<file path="config.mk">
export PLATFORM = asap7
export DESIGN_NAME = mac_result_drain
export DESIGN_NICKNAME = d
export VERILOG_FILES = /design/src/rtl/mac_pkg.sv /design/src/rtl/mac_result_drain_shadow_bank.sv /design/src/rtl/mac_result_drain.sv
export SDC_FILE = /design/constraint.sdc
export NUM_CORES = 1
export LEC_CHECK = 0
export BUFFER_PORTS_ARGS = -buffer_cell BUFx2_ASAP7_75t_R
export CORE_MARGIN = 1
export CORE_UTILIZATION = 29
export CORNER = BC
export DETAILED_ROUTE_END_ITERATION = 12
export GPL_TIMING_DRIVEN = 1
export PLACE_DENSITY = 0.56
export SLEW_MARGIN = 20
export SYNTH_ARGS = -nofsm -noshare
export SYNTH_HDL_FRONTEND = slang
export SYNTH_SLANG_ARGS = --single-unit
</file>
<file path="constraint.sdc">
# times in ps, capacitances in fF
create_clock -name clk -period 195 [get_ports clk]
set_input_delay 9.75 -clock clk [delete_from_list [all_inputs] [get_ports clk]]
set_output_delay 9.75 -clock clk [all_outputs]
set_load 1 [all_outputs]
</file>
<file path="src/rtl/mac_pkg.sv">
// Shared types and helpers for the MAC row result path.
package mac_pkg;

    typedef enum logic [1:0] {IDLE, SETTLE, CAPTURE, DRAIN} drain_state_t;

    localparam int DEFAULT_SETTLE_CYCLES = 2;

    function automatic int idx_width(input int n);
        return (n <= 1) ? 1 : $clog2(n);
    endfunction

endpackage

</file>
<file path="src/rtl/mac_result_drain_shadow_bank.sv">
// Snapshot registers for every MAC Cout with an indexed read port.
module mac_shadow_bank
    import mac_pkg::*;
#(
    parameter int NUM_MAC   = 8,
    parameter int ACC_WIDTH = 24,
    parameter int IW        = 3
) (
    input  logic                         clk,
    input  logic                         rst,
    input  logic                         load_i,
    input  logic [NUM_MAC*ACC_WIDTH-1:0] cout_i,
    input  logic [IW-1:0]                idx_i,
    output logic [ACC_WIDTH-1:0]         data_o
);

    logic [ACC_WIDTH-1:0] shadow_q [NUM_MAC];

    always_ff @(posedge clk) begin
        if (rst) begin
            for (int i = 0; i < NUM_MAC; i++) begin
                shadow_q[i] <= '0;
            end
        end else if (load_i) begin
            for (int i = 0; i < NUM_MAC; i++) begin
                shadow_q[i] <= cout_i[i*ACC_WIDTH +: ACC_WIDTH];
            end
        end
    end

    always_comb begin
        data_o = '0;
        for (int i = 0; i < NUM_MAC; i++) begin
            if (idx_i == IW'(i)) begin
                data_o = shadow_q[i];
            end
        end
    end

endmodule

</file>
<file path="src/rtl/mac_result_drain.sv">
// Waits for the MAC pipeline to settle, snapshots and clears the row,
// then streams the snapshot out over a valid/ready port.
module mac_result_drain
    import mac_pkg::*;
#(
    parameter int DATA_WIDTH    = 8,
    parameter int ACC_WIDTH     = DATA_WIDTH*3,
    parameter int NUM_MAC       = 8,
    parameter int SETTLE_CYCLES = DEFAULT_SETTLE_CYCLES
) (
    input  logic                              clk,
    input  logic                              rst,
    input  logic                              start,
    input  logic [NUM_MAC*ACC_WIDTH-1:0]      mac_cout,
    output logic                              mac_clr,
    output logic                              busy,
    output logic                              m_valid,
    input  logic                              m_ready,
    output logic [ACC_WIDTH-1:0]              m_data,
    output logic [idx_width(NUM_MAC)-1:0]     m_idx,
    output logic                              m_last,
    output logic                              done
);

    localparam int IW = idx_width(NUM_MAC);
    localparam int CW = idx_width(SETTLE_CYCLES + 1);
    localparam logic [IW-1:0] LAST_IDX = IW'(NUM_MAC - 1);
    localparam logic [CW-1:0] CNT_LOAD =
        CW'((SETTLE_CYCLES > 0) ? SETTLE_CYCLES - 1 : 0);

    drain_state_t  state_q, state_d;
    logic [CW-1:0] cnt_q, cnt_d;
    logic [IW-1:0] idx_q, idx_d;
    logic          done_q, done_d;
    logic          load;

    always_ff @(posedge clk) begin
        if (rst) begin
            state_q <= IDLE;
            cnt_q   <= '0;
            idx_q   <= '0;
            done_q  <= 1'b0;
        end else begin
            state_q <= state_d;
            cnt_q   <= cnt_d;
            idx_q   <= idx_d;
            done_q  <= done_d;
        end
    end

    // done_q doubles as a one-cycle lockout so start is ignored while done=1
    always_comb begin
        state_d = state_q;
        cnt_d   = cnt_q;
        idx_d   = idx_q;
        done_d  = 1'b0;
        load    = 1'b0;
        unique case (state_q)
            IDLE: begin
                if (start && !done_q) begin
                    if (SETTLE_CYCLES > 0) begin
                        state_d = SETTLE;
                        cnt_d   = CNT_LOAD;
                    end else begin
                        state_d = CAPTURE;
                    end
                end
            end
            SETTLE: begin
                if (cnt_q == '0) begin
                    state_d = CAPTURE;
                end else begin
                    cnt_d = cnt_q - CW'(1);
                end
            end
            CAPTURE: begin
                load    = 1'b1;
                idx_d   = '0;
                state_d = DRAIN;
            end
            DRAIN: begin
                if (m_ready) begin
                    if (idx_q == LAST_IDX) begin
                        state_d = IDLE;
                        idx_d   = '0;
                        done_d  = 1'b1;
                    end else begin
                        idx_d = idx_q + IW'(1);
                    end
                end
            end
            default: state_d = IDLE;
        endcase
    end

    mac_shadow_bank #(
        .NUM_MAC   (NUM_MAC),
        .ACC_WIDTH (ACC_WIDTH),
        .IW        (IW)
    ) u_bank (
        .clk    (clk),
        .rst    (rst),
        .load_i (load),
        .cout_i (mac_cout),
        .idx_i  (idx_q),
        .data_o (m_data)
    );

    assign mac_clr = (state_q == CAPTURE);
    assign m_valid = (state_q == DRAIN);
    assign busy    = (state_q != IDLE) || done_q;
    assign m_last  = m_valid && (idx_q == LAST_IDX);
    assign m_idx   = idx_q;
    assign done    = done_q;

endmodule
</file>
## Word-level counts from Yosys, hierarchy flattened

Memories as Yosys holds them, arrays and structs flattened.
Index checks and enable logic that the tools add are counted.

| word-level totals | value |
|---|---|
| bits in registers | 8 |
| RAM bits | 192 |
| input bits | 196 |
| output and inout port bits | 32 |
| word-level logic and storage cells | 79 |
| memories kept | 1 |

Memories:

| memory | depth | width | rd ports | clocked after Yosys merged registers in | wr ports | line | source |
|---|---|---|---|---|---|---|---|
| u_bank.shadow_q | 8 | 24 | 8 | 0 | 8 | mac_result_drain_shadow_bank.sv:17 | `logic [ACC_WIDTH-1:0] shadow_q [NUM_MAC];` |

| operators by class | value |
|---|---|
| add/subtract/negate cells | 2 |
| eq/ne operators | 15 |
| muxes and demuxes | 33 |
| bitwise operators | 10 |
| reduce and logical (&&, ||, !) cells | 14 |

Operators by type and width:

| kind | count |
|---|---|
| 24-bit 2-to-1 mux | 16 |
| 3-bit == test, second input constant | 4 |
| 2-bit 2-to-1 mux | 5 |
| 1-bit OR | 8 |
| 2-bit case mux with 4 select lines | 1 |
| 1-bit 2-to-1 mux | 7 |
| 3-bit by 2-bit == test with 1-bit output, second input constant | 2 |
| 3-bit 2-to-1 mux | 2 |
| 2-bit != test, second input constant | 3 |
| 3-bit case mux with 2 select lines | 1 |
| 2-bit nonzero test | 3 |
| 2-bit == test, second input constant | 2 |
| 2-bit logical NOT | 2 |
| 2-bit by 1-bit != test with 1-bit output, second input constant | 2 |
| 2-bit case mux with 2 select lines | 1 |
| 4-bit AND reduction | 1 |
| 3-bit by 1-bit adder with 3-bit output, second input constant | 1 |
| 3-bit by 1-bit == test with 1-bit output, second input constant | 1 |
| 3-bit logical NOT | 1 |
| 3-bit AND reduction | 1 |
| 3-bit OR reduction | 1 |
| 2-bit by 1-bit == test with 1-bit output, second input constant | 1 |
| 1-bit logical AND | 2 |
| 1-bit NOT | 2 |
| 4 further kinds | 4 |

## Depth between registers and ports, before layout

Gate-level depths: netlist of run 1.

| logic depth | value |
|---|---|
| depth after elaboration | 9 |
| gate-level depth with buffers | 7 |
| mapped depth without buffers | 5 |

## Hierarchy

A second synthesis of run 1 with hierarchy kept.

| second synthesis, totals | value |
|---|---|
| cells, all modules | 1232 |
| area total of the unflattened synthesis | 149.984 um^2 |

By module, submodules not included:

| module | times used | cells each | area an instance (um^2) | sequential area each (um^2) |
|---|---|---|---|---|
| mac_shadow_bank | 1 | 1178 | 143.263 | 55.987 |
| mac_result_drain | 1 | 54 | 6.721 | 2.333 |

## Worst setup path before layout of run 1

OpenSTA, ideal clock, no wires.

| timing path | value |
|---|---|
| path kind | register to output |
| start point | register idx_q[1] (netlist: m_idx[1]) |
| end point | output port m_data[18] |
| arrival | 148.2 ps |
| required time | 185.2 ps |
| slack | 37.1 ps |
| stages on the path, launching flop included | 6 |
| buffers on the path | 2 |
| cells stage by stage | DFFHQNx1 -> BUFx6f -> BUFx6f -> NOR2x1 -> OA211x2 -> OR4x1 |

| between the ends | value |
|---|---|
| cells in the longest elaborated chain, start to end | 9 |
| elaborated cells between the ends (all ways) | 16 |
| those cells by class | eq/ne: 7; mux: 8; reduce/logical: 1 |

Ends and longest elaborated chain:

| element | line | source |
|---|---|---|
| start, declared | mac_result_drain.sv:33 | `logic [IW-1:0] idx_q, idx_d;` |
| start signal, assigned | mac_result_drain.sv:46 | `idx_q <= idx_d;` |
| 3-bit logical NOT | mac_result_drain_shadow_bank.sv:34 | `if (idx_i == IW'(i)) begin` |
| 24-bit 2-to-1 mux (7 in a row) | mac_result_drain_shadow_bank.sv:34 |  |
| 24-bit 2-to-1 mux * | mac_result_drain_shadow_bank.sv:34 |  |
| end, declared | mac_result_drain.sv:19 | `output logic [ACC_WIDTH-1:0] m_data,` |

Every way passes the cells marked *; elsewhere a longest branch is shown, timed or not.

## Final worst setup path of run 1

| timing path | value |
|---|---|
| start point | register idx_q[1] (netlist: m_idx[1]) |
| end point | output port m_data[9] |

The elaborated chain is that of the path after synthesis.

==> results of run 1 <==
==> critical path, stage by stage (launching register included) <==
cell and delay (ps):
DFFHQNx2 52, BUFx12f 20, OR2x6 24, OAI22x1 11, AO222x2 33, AO21x1 16, BUFx2 15
==> worst max path at each step <==
stage / startpoint / to / slack [ps] / cells past startpoint
4_1_cts: m_idx[2]$_SDFFE_PP0P_ / m_data[7] / -58 / 7
2_1_floorplan: m_idx[1]$_SDFFE_PP0P_ / m_data[18] / 37 / 5
5_1_grt: m_idx[2]$_SDFFE_PP0P_ / m_data[6] / -62 / 6
6_report: m_idx[1]$_SDFFE_PP0P_ / m_data[9] / -57 / 6
3_3_place_gp: m_idx[0]$_SDFFE_PP0P_ / m_data[15] / 4 / 5
3_5_place_dp: m_idx[2]$_SDFFE_PP0P_ / m_data[0] / 3 / 6
==> flip-flops by register name, summed over array words and instances (netlist names) <==
register and cells:
cnt_q 2, m_idx 3, state_q 2, u_bank.shadow_q 192, done 1
==> final cells by class <==
class                   instances  area, um^2
well taps                     160        4.67
repair buffers                834        64.8
clock buffers                  25        7.19
clock inverters                 7        1.18
multi-input cells             657        68.5
flip-flops and latches        200        58.4
fillers                      2475         265
inverters                      64        2.99
==> cells in the final DEF, fill, tap and decap left out, types with 21 or more instances in the layout <==
cell | netlist | final
BUFx3 | 14 | 48
BUFx2 | 60 | 751
NOR2x1 | 23 | 21
AO21x1 | 27 | 27
OR3x1 | 83 | 83
NAND2x1 | 183 | 178
OAI22x1 | 22 | 22
DFFHQNx1 | 200 | 196
OA211x2 | 235 | 235
BUFx6f | 11 | 27
INVx1 | 60 | 58
==> kinds of logic (layout without fill, tap and decap cells) <==
logic type,count (synthesis),in the layout
AND/OR/NAND/NOR,336,336
buffers and inverters,164,930
flip-flops,200,200
AO/OA/AOI/OAI,321,321
==> power by group through the flow <==
stage          Clock [W]  Sequential, W  Combinational [W]
6_report         0.00178        0.00231            0.00182
5_1_grt          0.00184        0.00232            0.00191
3_3_place_gp           0        0.00235            0.00144
2_1_floorplan          0        0.00231            0.00127
3_5_place_dp           0        0.00235            0.00145
4_1_cts          0.00180        0.00231            0.00166
==> stage by stage <==
stage	area [um^2]	hold WS (ps)	utilization	setup slack (ps)
2_1_floorplan	140	4.48	-	37.1
3_3_place_gp	156	22.3	0.331	4.14
3_5_place_dp	156	22.7	0.331	2.67
4_1_cts	188	-33.0	0.397	-57.6
5_1_grt	208	-0.0956	0.440	-61.8
6_report	208	2.54	0.440	-57.4
==> metal layers <==
metal  routed length [um]  track usage
M2                   2060        0.228
M3                   1920        0.151
M4                    363       0.0344
M5                    199       0.0337
M6                      0            0
M7                      0            0
==> repair_timing <==
| item | 4_1_cts | 5_1_grt |
|---|---|---|
| hold buffers | 282 | 256 |
| hold endpoints to repair | 200 | 145 |
| setup endpoints to repair | 29 | 88 |
| cloned | 2 | 0 |
| setup buffers | 8 | 7 |
| gates resized for setup | 38 | 22 |
| pin swaps | 8 | 9 |
==> impl_metrics.toml, run 1 <==
[run_status]
status = "finished, violations left"
violations = "setup timing"

[placement]
dp_hpwl_mm = 3.27
gp_congestion = 0.595
io_buffers = 227
post-place-cells = 1361

[critical_path]
rr_endpoint = "u_bank.shadow_q[2][34]$_SDFFCE_PN0P_"
cp_max_fo = 20
timing.rr.start = "state_q[1]$_SDFFE_PP0P_"
arrival_ps = 243
critPathKind = "reg -> out"
cp-start-kind = "register"
r2r_cells = 8
crit_required_ps = 185
end_kind = "output port"
regToRegSetupSlack_ps = 0.5

[floorplanning]
core_um2 = 472
die_x_um = 23.9
die_y_um = 23.9
io_pins = 228
fp-row-count = 80
dieArea_um2 = 573
start_util = 0.296

[timing]
setup-tns-final_ps = -1264
finalSetupViolCount = 26
hold_viol = 0
rsz0062_at_grt = "true"
fmax_ghz = 3.96
slew_violations = 0
fin_ws_ps = -57.4
worst_pin_slew_ps = 103
finalCritPeriodShare = 1.29
clock_skew_ps = 3.99
max_slew_margin = 0.677
layout_min_cycle_time_ps = 252

[global_route]
grt_pass1_vias = 11000
grt_max_degree = 58
grt.total_usage = 0.0903
gr-total-overflow = 0
grt_first_pass_wirelength_mm = 6.40

[route]
vias_per_cell = 6.75
drc_errors = 0
post_drt_wl_per_cell_um = 2.33
dr.pass1.iters = 4
ant_nets = 0
drtIter0Drc = 264
routed_wl_mm = 4.54
via_count = 13100

[synthesis]
synthAdderAreaFrac = 0
synth_comb_area_leader = "compound AO/OA/AOI/OAI gates"
synth_area_um2 = 140
synth_top_area_frac = 0.418
yosys.cell_count.top_type = "OA211x2"
synth_common_cells = "OA211x2 (235), DFFHQNx1 (200), NAND2x1 (183)"
synth_simple_gate_area_share = 0.214
syn_nets = 1217
ys.warnings.count = 1
synthesis.instances = 1021
synth_compound_area_frac = 0.271
synth_xor_area_frac = 0
synth-seq-cells = 200
avgSynthCellArea_um2 = 0.137
yosys.cell_types.count = 34
ys_top_cells_by_area = "DFFHQNx1 (42%), OA211x2 (20%), NAND2x1 (11%)"
ys_async_sr_fraction = 0
yosysTopAreaCell = "DFFHQNx1"
seq_area_frac_synth = 0.418
ys.flop_type = "DFFHQNx1"

[min_path]
worstHoldStart = "mac_cout[181]"
min_path_cells = 5
min_to = "u_bank.shadow_q[3][37]$_SDFFCE_PP0P_"
hp-class = "in -> reg"

[clock_tree]
cts_buffers = 17
clk_path_buf_depth = 2
cts_tree = "done"
htree_levels = 4
clock_sinks = 200
cts-root-buf = "BUFx8"
clkSlewWorstSetupHoldPaths_ps = 16
clock_latency_ps = 60

[power]
fin_total_pwr_w = 0.00591
swShare = 0.290
seqPwrFrac = 0.391
internal_power_w = 0.00420
cellLeakagePower_nw = 140
comb_power_share = 0.308
peakVddDrop_mv = 13.7
p_switching_w = 0.00171
pwr-share-clk = 0.301
power_density_mw_per_mm2 = 28400

[final_layout]
finalNetCount = 1970
final_cells = 1947
n_antenna_cell = 0
syn_to_final_growth_pct = 48.7
drive_gt1_frac = 0.649

[flow_run]
drv_cap = 0
Power figures use the tool's default switching activity.
==> run 2: changes to the inputs <==
BUFFER_PORTS_ARGS = default   (was -buffer_cell BUFx2_ASAP7_75t_R)
DONT_BUFFER_PORTS = 1   (was default)
GPL_ROUTABILITY_DRIVEN = 0   (was default)
PLACE_DENSITY = 0.52   (was 0.56)
==> impl_metrics.toml, run 2 (synthesized netlist as in run 1, its figures left out) <==
[run_status]
status = "finished, violations left"
violations = "hold timing, setup timing"

[timing]
rsz0062_at_grt = "true"
finalCritPeriodShare = 1.26
hold_slack_ps = -27.4
hold_viol = 153
fmax_ghz = 4.08
fin_ws_ps = -49.9
clock_skew_ps = 4.88
layout_min_cycle_time_ps = 245
max_slew_margin = 0.711
worst_pin_slew_ps = 92.6
slew_violations = 0
finalSetupViolCount = 46

[clock_tree]
cts_buffers = 17
clock_latency_ps = 61
cts-root-buf = "BUFx8"
clkSlewWorstSetupHoldPaths_ps = 12
clk_path_buf_depth = 2
clock_sinks = 200
htree_levels = 4
cts_tree = "done"

[final_layout]
largest-register = "u_bank.shadow_q"
n_antenna_cell = 0
multiInputGateArea_um2 = 69.2
final_cells = 1735
largest_reg_flops = 192
seq_area_um2 = 58.4
drive_gt1_frac = 0.608
syn_to_final_growth_pct = 39.7
finalNetCount = 1759
final_common_cell = "BUFx2"
mostFrequentLayoutCells = "BUFx2 (527), OA211x2 (235), DFFHQNx1 (196)"
fillers = 2423

[power]
cellLeakagePower_nw = 140
peakVddDrop_mv = 15.6
power_density_mw_per_mm2 = 29900
fin_total_pwr_w = 0.00583

[global_route]
grt_first_pass_wirelength_mm = 6.34
grt_pass1_vias = 9730
grt.total_usage = 0.0928
grt_max_degree = 62
gr-total-overflow = 0

[placement]
post-place-cells = 1124
io_buffers = 0
dp_hpwl_mm = 3.23
pre_cts_ws_ps = 8.64

[route]
via_count = 12600
drc_errors = 0
ant_nets = 0
routed_wl_mm = 4.73
vias_per_cell = 7.24
drtIter0Drc = 297
post_drt_wl_per_cell_um = 2.72
dr.pass1.iters = 4

[floorplanning]
die_y_um = 23.9
dieArea_um2 = 573
io_pins = 228
die_x_um = 23.9
core_um2 = 472
fp-row-count = 80
start_util = 0.296

[critical_path]
crit_required_ps = 185
cp_max_fo = 8
cp-start-kind = "register"
critPathKind = "reg -> out"
arrival_ps = 235
end_kind = "output port"
regToRegSetupSlack_ps = -4

[min_path]
hp-class = "in -> reg"

[flow_run]
drv_cap = 0
run 2: changes by cell type in the layout (fill, tap and decap cells not counted), sizes merged:
cell	previous run	this run
INV	69	72
BUF	859	644
CKINVDC	2	1
NAND2	186	187
run 2: worst max-delay path, stage by stage (launching register included):
cell and delay, ps:
DFFHQNx2 52, BUFx4 31, AND2x4 20, OA211x2 28, OR5x1 39
run 2: final timing paths:
check,start,endpoint,depth (start not counted)
min reg2reg,u_bank.shadow_q[0][25]$_SDFFCE_PN0P_,u_bank.shadow_q[0][25]$_SDFFCE_PN0P_,2
min,mac_cout[147],u_bank.shadow_q[3][3]$_SDFFCE_PP0P_,2
max,m_idx[1]$_SDFFE_PP0P_,m_data[0],4
max reg2reg,state_q[1]$_SDFFE_PP0P_,u_bank.shadow_q[1][41]$_SDFFCE_PN0P_,7
run 2: cell type report:
type | count | share of cell area
Multi-Input combinational cell | 658 | 0.355
Clock inverter | 9 | 0.00583
Timing Repair Buffer | 622 | 0.267
Tap cell | 160 | 0.0239
Clock buffer | 22 | 0.0336
Inverter | 64 | 0.0154
Sequential cell | 200 | 0.299
run 2: routing by layer:
metal	track usage	vias to the layer above	routed length (um)
M2	0.229	6914	2090
M5	0.0340	0	202
M7	0	-	0
M1	-	4728	-
M6	0	0	0
M4	0.0504	139	446
M3	0.149	779	1990
run 2: per-stage QoR:
step	setup TNS, ps	hold WS (ps)	cell area [um^2]	utilization
6_report	-1047	-27.4	195	0.413
3_5_place_dp	0	5.51	139	0.295
5_1_grt	-1442	-29.7	195	0.413
4_1_cts	-999	-43.1	170	0.360
3_3_place_gp	0	5.38	139	0.295
2_1_floorplan	0	4.48	140	-
run 2: what timing repair did:
| action | 4_1_cts | 5_1_grt |
|---|---|---|
| hold buffers | 239 | 290 |
| gates cloned | 6 | 8 |
| pin swaps | 33 | 14 |
| endpoints found under the hold margin | 200 | 174 |
| setup buffers | 23 | 14 |
| setup endpoints to repair | 27 | 54 |
| gates resized for setup | 59 | 24 |
run 2: power by group:
| part | switching (W) | internal (W) |
|---|---|---|
| Sequential | 0.000238 | 0.00208 |
| Clock | 0.000700 | 0.00101 |
| Combinational | 0.000788 | 0.00102 |
==> run 3: changes to the inputs <==
GPL_TIMING_DRIVEN = default   (was 1)
RECOVER_POWER = 25   (was default)
==> impl_metrics.toml, run 3 (synthesized netlist as in run 1, its figures left out) <==
[run_status]
status = "finished, violations left"
violations = "hold timing, setup timing"

[timing]
rsz0062_at_grt = "true"
finalCritPeriodShare = 1.25
setup-tns-final_ps = -1498
fin_ws_ps = -48.8
clock_skew_ps = 4.63
worst_pin_slew_ps = 127
layout_min_cycle_time_ps = 244
hold_viol = 153
slew_violations = 0
fmax_ghz = 4.10
hold_slack_ps = -26.5
finalSetupViolCount = 92
max_slew_margin = 0.602

[critical_path]
cp-endpoint = "m_data[0]"
r2r_cells = 6
cp_max_fo = 8
arrival_ps = 234
regToRegSetupSlack_ps = -13
crit_start = "m_idx[1]$_SDFFE_PP0P_"
critPathKind = "reg -> out"
timing.rr.start = "state_q[1]$_SDFFE_PP0P_"
end_kind = "output port"
rr_endpoint = "state_q[0]$_SDFFE_PP0P_"
cp-start-kind = "register"
crit_required_ps = 185

[placement]
io_buffers = 0
dp_hpwl_mm = 3.23
post-place-cells = 1124

[clock_tree]
cts-root-buf = "BUFx8"
clock_sinks = 200
cts_tree = "done"
htree_levels = 4
clkSlewWorstSetupHoldPaths_ps = 12
clk_path_buf_depth = 2
clock_latency_ps = 61
cts_buffers = 17

[route]
ant_nets = 0
via_count = 12500
m2Wirelength_mm = 2.10
drtIter0Drc = 324
post_drt_wl_per_cell_um = 2.72
dr.pass1.iters = 4
drc_errors = 0
vias_per_cell = 7.22
routed_wl_mm = 4.73
wl_m4_um = 438
wl_m3_mm = 1.99

[global_route]
grt_first_pass_wirelength_mm = 6.34
grt_pass1_vias = 9730
grt.total_usage = 0.0928
gr-total-overflow = 0
grt_max_degree = 62

[final_layout]
syn_to_final_growth_pct = 39.5
n_antenna_cell = 0
fin_util = 0.412
largest_reg_flops = 192
final_cells = 1735
drive_gt1_frac = 0.607
finalNetCount = 1759
largest-register = "u_bank.shadow_q"
mostFrequentLayoutCells = "BUFx2 (530), OA211x2 (235), DFFHQNx1 (196)"
final_common_cell = "BUFx2"
fillers = 2425

[power]
peakVddDrop_mv = 17.1
cellLeakagePower_nw = 139
power_density_mw_per_mm2 = 29900

[floorplanning]
io_pins = 228
core_um2 = 472
start_util = 0.296
fp-row-count = 80
die_x_um = 23.9
dieArea_um2 = 573
die_y_um = 23.9

[min_path]
hp-class = "in -> reg"
worstHoldStart = "mac_cout[147]"

[flow_run]
drv_cap = 0
==> run 3: report_power, final <==
group	leakage, nW	switching (W)	internal [W]
sequential	32.7	0.000237	0.00208
combinational	99.1	0.000788	0.00101
clock	7.35	0.000700	0.00101
==> run 3: stage by stage <==
stage	worst slack (ps)	cell area, um^2	total power, W
2_1_floorplan	37.1	140	0.00358
3_3_place_gp	9.45	139	0.00367
3_5_place_dp	8.64	139	0.00366
4_1_cts	-45.4	170	0.00560
5_1_grt	-54.6	195	0.00597
6_report	-48.8	195	0.00582
==> run 3: worst min-delay path by stage <==
stage | end | slack (ps) | cells after the start
floorplan | state_q[0]$_SDFFE_PP0P_ | 4 | 1
global placement | state_q[0]$_SDFFE_PP0P_ | 5 | 1
detailed placement | state_q[0]$_SDFFE_PP0P_ | 6 | 1
CTS | state_q[1]$_SDFFE_PP0P_ | -43 | 2
global route | u_bank.shadow_q[3][3]$_SDFFCE_PP0P_ | -30 | 2
finish | u_bank.shadow_q[3][3]$_SDFFCE_PP0P_ | -27 | 2
==> run 3: area by class of cell <==
cell class / instances / area, um^2 / share of cell area
multi-input combinational: 658 / 69.2 / 0.355
sequential: 200 / 58.4 / 0.300
timing repair buffer: 622 / 51.9 / 0.266
clock buffer: 22 / 6.56 / 0.0337
tap: 160 / 4.67 / 0.0239
inverter: 64 / 3.00 / 0.0154
clock inverter: 9 / 1.14 / 0.00584
==> run 3: critical path, stage by stage, from the launching register on <==
cell	delay, ps
DFFHQNx2	52
BUFx4	30
AND2x4	20
OA211x2	28
OR5x1	39
==> run 3: routing by layer <==
layer,GRT usage,up-vias,share of wire
M3,0.149,761,0.42
M1,-,4728,-
M5,0.0340,0,0.043
M7,0,-,0
M4,0.0504,138,0.093
M2,0.229,6904,0.44
M6,0,0,0
==> run 3: repair_timing <==
action	in CTS	in global routing
hold buffers	239	290
setup endpoints to repair	27	54
gates resized for setup	59	24
setup buffers	23	14
cloned	6	8
hold endpoints to repair	200	174
pin swaps	33	14
